`src/rtl/sliced_ripple_adder_pkg.sv`:
```
// Shared types for the sliced ripple adder.
// FSM encoding and slice-count helpers.
package sliced_ripple_adder_pkg;

   typedef enum logic [1:0] {
      IDLE = 2'd0,
      RUN  = 2'd1,
      DONE = 2'd2
   } state_t;

   function automatic int nslice(input int width, input int slice);
      return width / slice;
   endfunction

   // Index width for NSLICE slices, never below one bit.
   function automatic int idx_width(input int n);
      return (n <= 1) ? 1 : $clog2(n);
   endfunction

endpackage

```
`src/rtl/sliced_ripple_adder_slice.sv`:
```
// Combinational SLICE-bit ripple adder.
// a, b, cin -> s, cout, c_msb (carry into top bit).
module sliced_ripple_adder_slice #(
   parameter int SLICE = 4
) (
   input  logic [SLICE-1:0] a,
   input  logic [SLICE-1:0] b,
   input  logic             cin,
   output logic [SLICE-1:0] s,
   output logic             cout,
   output logic             c_msb
);

   logic [SLICE:0] c;

   always_comb begin
      c    = '0;
      s    = '0;
      c[0] = cin;
      for (int i = 0; i < SLICE; i++) begin
         s[i]   = a[i] ^ b[i] ^ c[i];
         c[i+1] = (a[i] & b[i]) | (c[i] & (a[i] ^ b[i]));
      end
   end

   assign cout  = c[SLICE];
   assign c_msb = c[SLICE-1];

endmodule

```
`src/rtl/sliced_ripple_adder.sv`:
```
// Multi-cycle add/sub, one SLICE per clock, LSB first.
// in: valid/ready a,b,c_in,sub; out: valid/ready sum,c_out,ovf.
module sliced_ripple_adder
   import sliced_ripple_adder_pkg::*;
#(
   parameter int WIDTH = 16,
   parameter int SLICE = 4
) (
   input  logic             clk,
   input  logic             rst_n,
   input  logic             in_valid,
   output logic             in_ready,
   input  logic [WIDTH-1:0] a,
   input  logic [WIDTH-1:0] b,
   input  logic             c_in,
   input  logic             sub,
   output logic             out_valid,
   input  logic             out_ready,
   output logic [WIDTH-1:0] sum,
   output logic             c_out,
   output logic             ovf
);

   localparam int NSLICE = nslice(WIDTH, SLICE);
   localparam int IDXW   = idx_width(NSLICE);
   localparam logic [IDXW-1:0] LAST = IDXW'(NSLICE - 1);

   if (WIDTH % SLICE != 0) begin : g_bad_param
      $error("WIDTH must be a multiple of SLICE");
   end

   state_t            state_q, state_d;
   logic [WIDTH-1:0]  opa_q, opb_q, sum_q;
   logic [IDXW-1:0]   idx_q;
   logic              carry_q, c_out_q, ovf_q;
   logic [SLICE-1:0]  sl_a, sl_b, sl_s;
   logic              sl_cout, sl_cmsb;
   logic              last;

   assign last = (idx_q == LAST);
   assign sl_a = opa_q[idx_q*SLICE +: SLICE];
   assign sl_b = opb_q[idx_q*SLICE +: SLICE];

   sliced_ripple_adder_slice #(
      .SLICE (SLICE)
   ) u_slice (
      .a     (sl_a),
      .b     (sl_b),
      .cin   (carry_q),
      .s     (sl_s),
      .cout  (sl_cout),
      .c_msb (sl_cmsb)
   );

   always_ff @(posedge clk or negedge rst_n) begin
      if (!rst_n) state_q <= IDLE;
      else        state_q <= state_d;
   end

   always_comb begin
      state_d   = state_q;
      in_ready  = 1'b0;
      out_valid = 1'b0;
      unique case (state_q)
         IDLE: begin
            in_ready = 1'b1;
            if (in_valid) state_d = RUN;
         end
         RUN: begin
            if (last) state_d = DONE;
         end
         DONE: begin
            out_valid = 1'b1;
            if (out_ready) state_d = IDLE;
         end
         default: state_d = IDLE;
      endcase
   end

   always_ff @(posedge clk or negedge rst_n) begin
      if (!rst_n) begin
         opa_q   <= '0;
         opb_q   <= '0;
         sum_q   <= '0;
         idx_q   <= '0;
         carry_q <= 1'b0;
         c_out_q <= 1'b0;
         ovf_q   <= 1'b0;
      end else begin
         if (state_q == IDLE && in_valid) begin
            opa_q   <= a;
            // Subtraction is A + ~B + 1; the +1 rides in on the carry.
            opb_q   <= sub ? ~b : b;
            carry_q <= c_in ^ sub;
            idx_q   <= '0;
         end
         if (state_q == RUN) begin
            sum_q[idx_q*SLICE +: SLICE] <= sl_s;
            carry_q <= sl_cout;
            if (last) begin
               c_out_q <= sl_cout;
               ovf_q   <= sl_cmsb ^ sl_cout;
            end else begin
               idx_q <= idx_q + IDXW'(1);
            end
         end
      end
   end

   assign sum   = sum_q;
   assign c_out = c_out_q;
   assign ovf   = ovf_q;

endmodule

```
`config.mk`:
```
export PLATFORM = ihp-sg13g2
export DESIGN_NAME = sliced_ripple_adder
export DESIGN_NICKNAME = d
export VERILOG_FILES = /design/src/rtl/sliced_ripple_adder_pkg.sv /design/src/rtl/sliced_ripple_adder_slice.sv /design/src/rtl/sliced_ripple_adder.sv
export SDC_FILE = /design/constraint.sdc
export NUM_CORES = 1
export LEC_CHECK = 0
export BUFFER_PORTS_ARGS = -buffer_cell sg13g2_buf_4
export CORE_MARGIN = 20
export CORE_UTILIZATION = 45
export DETAILED_ROUTE_END_ITERATION = 8
export GPL_ROUTABILITY_DRIVEN = 0
export PLACE_DENSITY_LB_ADDON = 0.15
export SKIP_CTS_REPAIR_TIMING = 1
export SLEW_MARGIN = 20
export SYNTH_ARGS = -nofsm -noshare
export SYNTH_HDL_FRONTEND = slang
export SYNTH_SLANG_ARGS = --single-unit
```
`constraint.sdc`:
```
create_clock -name clk -period 2 [get_ports clk]
set_input_delay 0.2 -clock clk [delete_from_list [all_inputs] [get_ports clk]]
set_output_delay 0.2 -clock clk [all_outputs]
set_load 0.01 [all_outputs]
```
==> results of run 1 <==
-- worst register-to-register path, delay by kind of cell (launching register included) --
family | cells | stage delay (ns)
compound gates | 1 | 0.13
buf+inv | 2 | 0.40
mux | 1 | 0.30
flops | 1 | 0.25
xor+xnor | 1 | 0.24
simple gates | 2 | 0.15
-- sequential cells by signal (all words and copies together), names as in the netlist --
signal and count:
c_out 1, idx_q 2, opb_q 16, carry_q 1, opa_q 16, ovf 1, state_q 2, sum 16
-- synth_stat cells, drive strengths merged (6+ instances only) --
master / count
nand3: 14
nand2: 25
a21o: 6
nor2: 15
o21ai: 23
dfrbpq: 55
mux4: 8
xnor2: 22
inv: 6
nor3: 15
mux2: 28
buf: 20
a21oi: 6
-- through the flow --
stage	hold WS [ns]	setup slack, ns
after floorplan	0.2620	0.7722
after global placement	0.2766	0.4747
after detailed placement	0.2782	0.4296
after CTS	0.1388	0.4162
after global routing	0.1211	0.2678
final	0.1508	0.4200
-- cells by family after synthesis --
group / count (synthesis)
simple gates: 85
flops: 55
compound gates: 44
buf+inv: 26
mux: 36
xor+xnor: 24
-- area by class of cell --
cell class / count / area, um^2
inverters: 6 / 32.66
clock buffers: 9 / 130.6
repair buffers: 89 / 1080
flip-flops and latches: 55 / 2694
fillers: 591 / 4734
multi-input cells: 189 / 2346
clock inverters: 1 / 5.443
-- per-layer routing --
metal | share of wire, % | global-route usage, % | vias to the layer above
Metal4 | 1.9 | 0 | 0
Metal5 | 0 | 0 | -
Metal3 | 47 | 9.656 | 33
Metal2 | 51 | 14.31 | 931
Metal1 | - | - | 1154
-- worst max-delay path by stage --
| stage | from | to | slack, ns | depth (start not counted) |
|---|---|---|---|---|
| 2_1_floorplan | idx_q[0] | sum[10] | 0.77 | 7 |
| 3_3_place_gp | idx_q[0] | sum[11] | 0.47 | 7 |
| 3_5_place_dp | idx_q[0] | sum[11] | 0.43 | 7 |
| 4_1_cts | idx_q[0] | sum[11] | 0.42 | 7 |
| 5_1_grt | idx_q[0] | sum[11] | 0.27 | 7 |
| 6_report | idx_q[0] | sum[11] | 0.42 | 7 |
==> key figures, run 1 <==
Clocking
  – CTS root buf: buf_4
  – Clock Path Buffers: 2
  – CTS Buf Count: 9
  – CTS tree: built
  – Htree depth: 3
  – Worst-path clk slew: about 0.050 ns
  – Clock Sinks: 55
  – Later-pin clock latency in the skew report: between 0.2 and 0.25 ns

Placement
  – IO buf count: 57
  – # placed instances: approximately 340
  – Placed instance area: around 0.006 mm^2
  – DP HPWL: around 7300 um

Drt
  – Vias/cell: 6.069
  – Post-Route WL: 9002 um
  – Initial DRC count: around 120
  – Via count: 2118
  – Metal2 Wirelength: around 4600 um
  – Wire length per cell: 25.79 um
  – Drt first pass iters: 4
  – WL Metal3: between 4000 and 5000 um
  – DRC violations left: 0
  – Metal4 routed WL: between 150 and 200 um
  – Post-DRT Antenna Nets: 0

Global route
  – Largest net degree at the start of global routing: 9
  – Grt ovf: 0
  – First-pass GRT wire length: 14320 um
  – Number of global-route vias before repair: between 2000 and 2500
  – Gr usage total: 5.856%
  – Antenna violations before repair: 0

Timing
  – Fin. max-slew vios: 0
  – Final Hold Vio Count: 0
  – Max Fclk: around 0.63 GHz
  – Final setup viols: 0
  – Worst Max-Slew Pin Slew: around 0.40 ns
  – Max-fanout violation count: 0
  – Rel. slew slack: between 80% and 90%
  – Min cycle time layout: roughly 1.6 ns
  – RSZ-0062 raised after global routing: false
  – Setup TNS: 0 ns
  – Final Cycle Share: roughly four fifths
  – Post-Route Skew: between 0.006 and 0.007 ns

Logic synthesis
  – Xor and xnor area share after synthesis: 6.576%
  – Seq/Total Area, Yosys: between 50% and 60%
  – Syn Inst Count: 270
  – Largest family of logic cells by synthesized area: multiplexers
  – Cell accounting for the most synthesized area: dfrbpq_1
  – Area contributors post-synth: dfrbpq_1 (51%), mux2_1 (9.6%), xnor2_1 (6.0%)
  – Syn nets: 308
  – Top FF cell, synth: dfrbpq_1
  – Area share of the largest cell type after synthesis: 50.86%
  – Synth cell types: 28
  – Cell area after synthesis: between 0.005 and 0.006 mm^2
  – Synth Register Bits: between 50 and 60
  – Synth warn: 1
  – Syn avg cell area: between 15 and 20 um^2
  – Post-synthesis simple-gate area fraction: 13.66%
  – Post-synthesis mux area share: around 15%
  – Post-synthesis compound-gate area fraction: a little under 9%

Critical path
  – RR Startpoint: idx_q[0]
  – Worst Setup End Kind: register
  – Reg2reg setup slack: ~0.42 ns
  – Cell family with most CP delay: buffers and inverters
  – Critical path type: reg2reg
  – Worst r2r dst: sum[11]
  – CP dominant cell by count: nand3_1
  – Critical Path Start Type: register
  – CP cell instances: buf_2 > mux4_1 > xnor2_1 > buf_1 > nand3_1 > a21o_1 > nand3_1
  – Crit-path max cell delay: a little under 0.3 ns
  – Worst Path Max Fanout: 8
  – Worst path arrival time: ~1.7 ns
  – Worst path bufs/invs: 2
  – Slowest cell on the critical path: mux4_1
  – Critical Path RT: 2.12 ns
  – Depth of the most critical reg-to-reg path: 7

Cells and area
  – Final Cell Area: roughly 0.0063 mm^2
  – Layout Nets: 388
  – Share of cells above drive strength 1: a little over a fifth
  – Layout area overhead: 18.70%
  – Most common cell after layout, fill and taps aside: buf_4
  – Ant. Diodes: 0
  – Layout Utilization: between 50% and 60%
  – Most frequent cells in the layout: buf_4 (66), dfrbpq_1 (55), buf_1 (29)
  – Post-Layout Cell Count: 349

Floorplan
  – Die width: between 100 and 150 um
  – Die height: approximately 150 um
  – Placement row count: 27
  – Total die area: approximately 0.022 mm^2
  – Ports: 58
  – Tapcells: 0
  – Core Area: between 0.01 and 0.015 mm^2
  – Initial Utilization: around half

Run
  – Maxcap violations: 0

Hold path
  – Hold Path Class: in2async

Run status
  – Status: completed
Power of run 1 is left out: the tool's default activity adds up to more than one toggle a clock period on the data nets, which glitch-free logic cannot reach.
==> run 2: changes to the inputs <==
==> constraint.sdc (replaced) <==
create_clock -name clk -period 1.4 [get_ports clk]
set_input_delay 0.14 -clock clk [delete_from_list [all_inputs] [get_ports clk]]
set_output_delay 0.14 -clock clk [all_outputs]
set_load 0.01 [all_outputs]
==> run 2 against run 1 <==
  * Maximum frequency rose by 18%
  * Final area rose by 1.6%
  * Sequential cell count did not move
==> key figures, run 2 (synthesized netlist as in run 1, its figures left out) <==
Drt
  – DRC violations left: 0 (unchanged)
  – Initial DRC count: 91 (was 116)
  – Drt first pass iters: 4 (unchanged)
  – Post-DRT Antenna Nets: 0 (unchanged)
  – Metal4 routed WL: 149 um (was 171 um)
  – WL Metal3: 4303 um (was 4222 um)
  – Wire length per cell: 25.87 um (was 25.79 um)
  – Metal2 Wirelength: 4887 um (was 4608 um)
  – Vias/cell: 5.903 (was 6.069)
  – Post-Route WL: 9340 um (was 9002 um)
  – Via count: 2131 (was 2118)

Critical path
  – Critical Path Start Type: register (unchanged)
  – CP dominant cell by count: buf_1 (was nand3_1)
  – Slowest cell on the critical path: mux4_1 (unchanged)
  – Critical Path RT: 1.52 ns (was 2.12 ns)
  – CP cell instances: buf_2 > mux4_1 > xnor2_1 > buf_1 > buf_1 > nor3_1 > a221oi_1 > nand3_1 (was buf_2 > mux4_1 > xnor2_1 > buf_1 > nand3_1 > a21o_1 > nand3_1)
  – Worst Path Max Fanout: 5 (was 8)
  – Worst path arrival time: 1.46 ns (was 1.70 ns)
  – Reg2reg setup slack: 0.06 ns (was 0.42 ns)
  – Crit-path max cell delay: 0.28 ns (was 0.29 ns)
  – Worst Setup End Kind: register (unchanged)
  – Critical path type: reg2reg (unchanged)

Floorplan
  – Ports: 58 (unchanged)
  – Placement row count: 27 (unchanged)
  – Core Area: 0.01102 mm^2 (unchanged)
  – Initial Utilization: 48.07% (unchanged)
  – Tapcells: 0 (unchanged)
  – Die height: 148.5 um (unchanged)
  – Die width: 148.5 um (unchanged)
  – Total die area: 0.02205 mm^2 (unchanged)

Timing
  – Fin. max-slew vios: 0 (unchanged)
  – Rel. slew slack: 89.68% (was 84.03%)
  – Max Fclk: 0.7481 GHz (was 0.6329 GHz)
  – Max-fanout violation count: 0 (unchanged)
  – Final Hold Vio Count: 0 (unchanged)
  – Min cycle time layout: 1.337 ns (was 1.580 ns)
  – Final Cycle Share: 95.48% (was 79.00%)
  – Final setup viols: 0 (unchanged)
  – Setup TNS: 0 ns (unchanged)
  – Post-Route Skew: 0.01154 ns (was 0.006631 ns)
  – Worst Max-Slew Pin Slew: 0.2588 ns (was 0.4004 ns)
  – Post-layout worst setup margin: 0.06329 ns (was 0.4200 ns)

Cells and area
  – Post-Layout Cell Count: 361 (was 349)
  – Most common cell after layout, fill and taps aside: buf_4 (unchanged)
  – Multi-input logic area: 0.002346 mm^2 (unchanged)
  – Most frequent cells in the layout: buf_4 (66), dfrbpq_1 (54), buf_1 (35) (was buf_4 (66), dfrbpq_1 (55), buf_1 (29))
  – Share of cells above drive strength 1: 22.44% (was 21.20%)
  – Ant. Diodes: 0 (unchanged)
  – Layout area overhead: 20.58% (was 18.70%)
  – FF/Latch Area: 0.002696 mm^2 (was 0.002694 mm^2)
  – Filler Cells Inserted: 607 (was 591)
  – Layout Nets: 400 (was 388)

Clocking
  – CTS tree: built (unchanged)
  – Clock Sinks: 55 (unchanged)
  – Clock Path Buffers: 2 (unchanged)
  – Later-pin clock latency in the skew report: 0.24 ns (was 0.23 ns)
  – Htree depth: 3 (unchanged)
  – Worst-path clk slew: 0.05 ns (about the same)
  – CTS root buf: buf_4 (unchanged)
  – CTS Buf Count: 9 (unchanged)

Global route
  – Largest net degree at the start of global routing: 9 (unchanged)
  – First-pass GRT wire length: 14590 um (was 14320 um)
  – Grt ovf: 0 (unchanged)
  – Gr usage total: 5.976% (was 5.856%)
  – Number of global-route vias before repair: 2326 (was 2227)
  – Antenna violations before repair: 0 (unchanged)

Run
  – Maxcap violations: 0 (unchanged)

Placement
  – Pre-CTS setup slack: -0.009761 ns (was 0.4296 ns)
  – IO buf count: 57 (unchanged)
  – # placed instances: 347 (was 339)
  – DP HPWL: 7518 um (was 7261 um)

Hold path
  – Hold Path Class: in2reg (was in2async)

Run status
  – Status: completed (unchanged)
-- run 2: worst max-delay path: cells and delay by family (launching register included) --
kind            cells  cell delay (ns)
xor+xnor            1             0.19
buf+inv             3             0.30
simple gates        2             0.14
flops               1             0.20
mux                 1             0.28
compound gates      1             0.10
-- run 2: cell type report --
| class | count | share of cell area (%) |
|---|---|---|
| multi-input combinational | 189 | 36.72 |
| clock inverter | 1 | 0.08520 |
| timing repair buffer | 101 | 18.43 |
| clock buffer | 9 | 2.045 |
| sequential | 55 | 42.20 |
| inverter | 6 | 0.5112 |
-- run 2: metal layers --
layer	track usage, %	share of wire (%)	up-vias
Metal1	-	-	1178
Metal2	14.46	52	933
Metal3	9.961	46	20
Metal4	0	1.6	0
Metal5	0	0	-
-- run 2: through the flow --
stage          utilization (%)  area [um^2]  hold slack, ns
6_report                 57.96         6389         0.09452
4_1_cts                  57.63         6352         0.08374
3_5_place_dp             56.40         6216          0.2763
2_1_floorplan                -         5298          0.2370
5_1_grt                  57.96         6389         0.06479
3_3_place_gp             56.40         6216          0.2734
-- run 2: path summary, 6_finish.rpt --
check,from,endpoint,depth (start not counted)
max,idx_q[0],sum[15],8
min,a[0],opa_q[0],2
max reg2reg,idx_q[0],sum[15],8
min reg2reg,opb_q[4],opb_q[4],2
max in group asynchronous,rst_n,opb_q[4],3
min in group asynchronous,rst_n,opa_q[6],1
Power of run 2 is left out for the same reason.
==> run 3: changes to the inputs <==
--- a/config.mk
+++ b/config.mk
@@ -5,6 +5,7 @@
 export SDC_FILE = /design/constraint.sdc
 export NUM_CORES = 1
 export LEC_CHECK = 0
+export ABC_AREA = 1
 export BUFFER_PORTS_ARGS = -buffer_cell sg13g2_buf_4
 export CORE_MARGIN = 20
 export CORE_UTILIZATION = 45
==> run 3 against run 2 <==
  * The flow now finishes with violations (setup timing)
  * Sequential share of layout area increased by 1.8 points
  * Critical path depth increased by 3
  * Maximum frequency decreased by 6.8%
  * Register-to-register slack got worse by 0.098 ns
  * Final area decreased by 4.1%
  * Via count decreased by 2.6%
  * Sequential cell count unchanged
  * Worst hold slack got worse by 0.011 ns
  * Clock-buffer cell count unchanged
  * Final cell count increased by 5.8%
  * Global-route usage increased by 0.20 points
  * Die area decreased by 7.0%
==> key figures, run 3 <==
Run status
  – Status: finished, violations left (was completed)
  – Violated checks: setup timing

Run
  – Maxcap violations: 0 (unchanged)

Pwr
  – Power Density: 1118 mW/mm^2
  – Max IR drop VDD: roughly 0.022 V
  – Pleak: 286.3 nW

Cells and area
  – Most common cell after layout, fill and taps aside: buf_4 (unchanged)
  – Share of cells above drive strength 1: 25.92% (was 22.44%)
  – Layout area overhead: 27.69% (was 20.58%)
  – Layout Nets: 421 (was 400)
  – Ant. Diodes: 0 (unchanged)
  – Filler Cells Inserted: 561 (was 607)
  – Most frequent cells in the layout: buf_4 (67), dfrbpq_1 (53), nand2_1 (46) (was buf_4 (66), dfrbpq_1 (54), buf_1 (35))
  – Final Cell Area: 0.006125 mm^2 (was 0.006389 mm^2)

Critical path
  – Worst r2r dst: sum[2] (was sum[15])
  – RR Startpoint: idx_q[1] (was idx_q[0])
  – Worst Path Max Fanout: 8 (was 5)
  – Crit-path max cell delay: 0.24 ns (was 0.28 ns)
  – CP startpoint: idx_q[1] (was idx_q[0])
  – Depth of the most critical reg-to-reg path: 11 (was 8)
  – Worst Setup End Kind: register (unchanged)
  – Slowest cell on the critical path: dfrbpq_2 (was mux4_1)
  – Worst path bufs/invs: 3 (unchanged)
  – Critical path depth: 11 (was 8)
  – Critical Path Start Type: register (unchanged)
  – Critical path type: reg2reg (unchanged)
  – Critical Path RT: 1.52 ns (about the same)
  – Worst path arrival time: 1.55 ns (was 1.46 ns)
  – Cell family with most CP delay: simple AND/OR/NAND/NOR gates (was buffers and inverters)
  – CP cell instances: buf_2 > buf_2 > nand3_1 > nand2_1 > nor2_2 > nor2_2 > a21oi_2 > o21ai_1 > buf_1 > xor2_1 > mux2_1 (was buf_2 > mux4_1 > xnor2_1 > buf_1 > buf_1 > nor3_1 > a221oi_1 > nand3_1)
  – Reg2reg setup slack: -0.03 ns (was 0.06 ns)

Timing
  – Fin. max-slew vios: 0 (unchanged)
  – RSZ-0062 raised after global routing: true
  – Final Hold Vio Count: 0 (unchanged)
  – Final Cycle Share: 102.5% (was 95.48%)
  – Min cycle time layout: 1.435 ns (was 1.337 ns)
  – Worst Max-Slew Pin Slew: 0.2559 ns (was 0.2588 ns)
  – Max Fclk: 0.6970 GHz (was 0.7481 GHz)
  – Max-fanout violation count: 0 (unchanged)
  – Final setup viols: 9 (was 0)
  – Post-layout worst setup margin: -0.03478 ns (was 0.06329 ns)
  – Rel. slew slack: 89.79% (was 89.68%)
  – WHS: 0.08312 ns (was 0.09452 ns)
  – Post-Route Skew: 0.01207 ns (was 0.01154 ns)

Logic synthesis
  – Syn nets: 311 (was 308)
  – Count leader, synth: dfrbpq_1 (unchanged)
  – Seq/Total Area, Yosys: 56.17% (was 50.86%)
  – Syn avg cell area: 17.57 um^2 (was 19.62 um^2)
  – Top FF cell, synth: dfrbpq_1 (unchanged)
  – Synth warn: 1 (unchanged)
  – Synth Register Bits: 55 (unchanged)
  – Cell area after synthesis: 0.004797 mm^2 (was 0.005298 mm^2)
  – Area share of the largest cell type after synthesis: 56.17% (was 50.86%)
  – Syn Inst Count: 273 (was 270)
  – Top cells by count, synth: dfrbpq_1 (55), nand2_1 (51), nor2_1 (26) (was dfrbpq_1 (55), mux2_1 (28), nand2_1 (25))
  – Cell accounting for the most synthesized area: dfrbpq_1 (unchanged)
  – Synth cell types: 20 (was 28)
  – Area contributors post-synth: dfrbpq_1 (56%), nand2_1 (7.7%), mux2_1 (6.8%) (was dfrbpq_1 (51%), mux2_1 (9.6%), xnor2_1 (6.0%))

Floorplan
  – Tapcells: 0 (unchanged)
  – Die width: 143.3 um (was 148.5 um)
  – Ports: 58 (unchanged)
  – Core Area: 0.01010 mm^2 (was 0.01102 mm^2)
  – Total die area: 0.02052 mm^2 (was 0.02205 mm^2)
  – Placement row count: 26 (was 27)
  – Initial Utilization: 47.52% (was 48.07%)
  – Die height: 143.3 um (was 148.5 um)

Clocking
  – Htree depth: 3 (unchanged)
  – Later-pin clock latency in the skew report: 0.24 ns (about the same)
  – CTS root buf: buf_4 (unchanged)
  – Worst-path clk slew: 0.05 ns (about the same)
  – Clock Sinks: 55 (unchanged)
  – CTS Buf Count: 9 (unchanged)
  – CTS tree: built (unchanged)
  – Clock Path Buffers: 2 (unchanged)

Drt
  – Vias/cell: 5.435 (was 5.903)
  – Post-DRT Antenna Nets: 0 (unchanged)
  – DRC violations left: 0 (unchanged)
  – Drt first pass iters: 4 (unchanged)
  – Wire length per cell: 22.80 um (was 25.87 um)
  – Initial DRC count: 91 (unchanged)
  – Via count: 2076 (was 2131)
  – Post-Route WL: 8708 um (was 9340 um)

Global route
  – Busiest grt layer: Metal2 (unchanged)
  – Grt ovf: 0 (unchanged)
  – First-pass GRT wire length: 13850 um (was 14590 um)
  – Antenna violations before repair: 0 (unchanged)
  – Metal4 Use GR: 0% (unchanged)
  – GR Util Metal2: 15.01% (was 14.46%)
  – Global routing Metal3 resource utilization: 10.23% (was 9.961%)
  – Largest net degree at the start of global routing: 9 (unchanged)
  – Gr usage total: 6.177% (was 5.976%)
  – Number of global-route vias before repair: 2251 (was 2326)

Hold path
  – Hold Path End: opa_q[9] (was opa_q[0])
  – Min-Delay Path Depth: 3 (was 2)
  – Hold path start: a[9] (was a[0])
  – Hold Path Class: in2reg (unchanged)

Placement
  – DP HPWL: 7010 um (was 7518 um)
  – IO buf count: 57 (unchanged)
  – Pre-CTS setup slack: -0.1050 ns (was -0.009761 ns)
  – Placed instance area: 0.005890 mm^2 (was 0.006216 mm^2)
-- run 3: cell families (layout without fill, tap and decap cells) --
| logic type | Yosys count | in the layout | share of synthesized area (%) |
|---|---|---|---|
| AOI/OAI and AO/OA | 50 | 50 | 9.791 |
| xor gates and xnor gates | 22 | 22 | 6.657 |
| buffers and inverters | 28 | 137 | 4.312 |
| DFF | 55 | 55 | 56.17 |
| muxes | 18 | 18 | 6.808 |
| and+or+nand+nor | 100 | 100 | 16.26 |
-- run 3: final cells by class --
cell class	instances	area (um^2)	share of cell area, %
timing repair buffer	110	1272	20.76
clock buffer	9	130.6	2.133
inverter	17	94.35	1.540
sequential	55	2698	44.05
clock inverter	1	5.443	0.08886
multi-input combinational	190	1925	31.43
-- run 3: power by group --
group | internal (mW) | switching (mW)
sequential | 3.20 | 0.290
clock | 0.239 | 0.328
combinational | 1.35 | 1.44
-- run 3: worst max path at each step --
stage,endpoint,slack [ns]
after floorplan,sum[11],0.12
after global placement,sum[3],-0.02
after detailed placement,sum[15],-0.11
after CTS,sum[15],-0.13
after global routing,sum[15],-0.17
final,sum[2],-0.03
-- run 3: through the flow --
| stage | util [%] | std cells | setup TNS (ns) | total power [mW] |
|---|---|---|---|---|
| 2_1_floorplan | - | 273 | 0 | 5.122 |
| 3_3_place_gp | 58.27 | 365 | -0.09394 | 6.110 |
| 3_5_place_dp | 58.34 | 366 | -0.5411 | 6.157 |
| 4_1_cts | 59.69 | 376 | -0.7423 | 6.724 |
| 5_1_grt | 60.68 | 382 | -1.717 | 7.331 |
| 6_report | 60.68 | 382 | -0.1671 | 6.849 |
-- run 3: routing by layer --
layer / share of wire, % / up-vias / wire length (um)
Metal5: 0 / - / 0
Metal4: 1.5 / 0 / 133
Metal3: 47 / 26 / 4092
Metal2: 51 / 890 / 4482
Metal1: - / 1160 / -
-- run 3: worst reg2reg max path, stage delays in order, from the launching register on --
cell      delay, ns
dfrbpq_2       0.24
buf_2          0.10
buf_2          0.08
nand3_1        0.10
nand2_1        0.07
nor2_2         0.05
nor2_2         0.07
a21oi_2        0.04
o21ai_1        0.14
buf_1          0.11
xor2_1         0.18
mux2_1         0.13
Power figures use the tool's default switching activity.
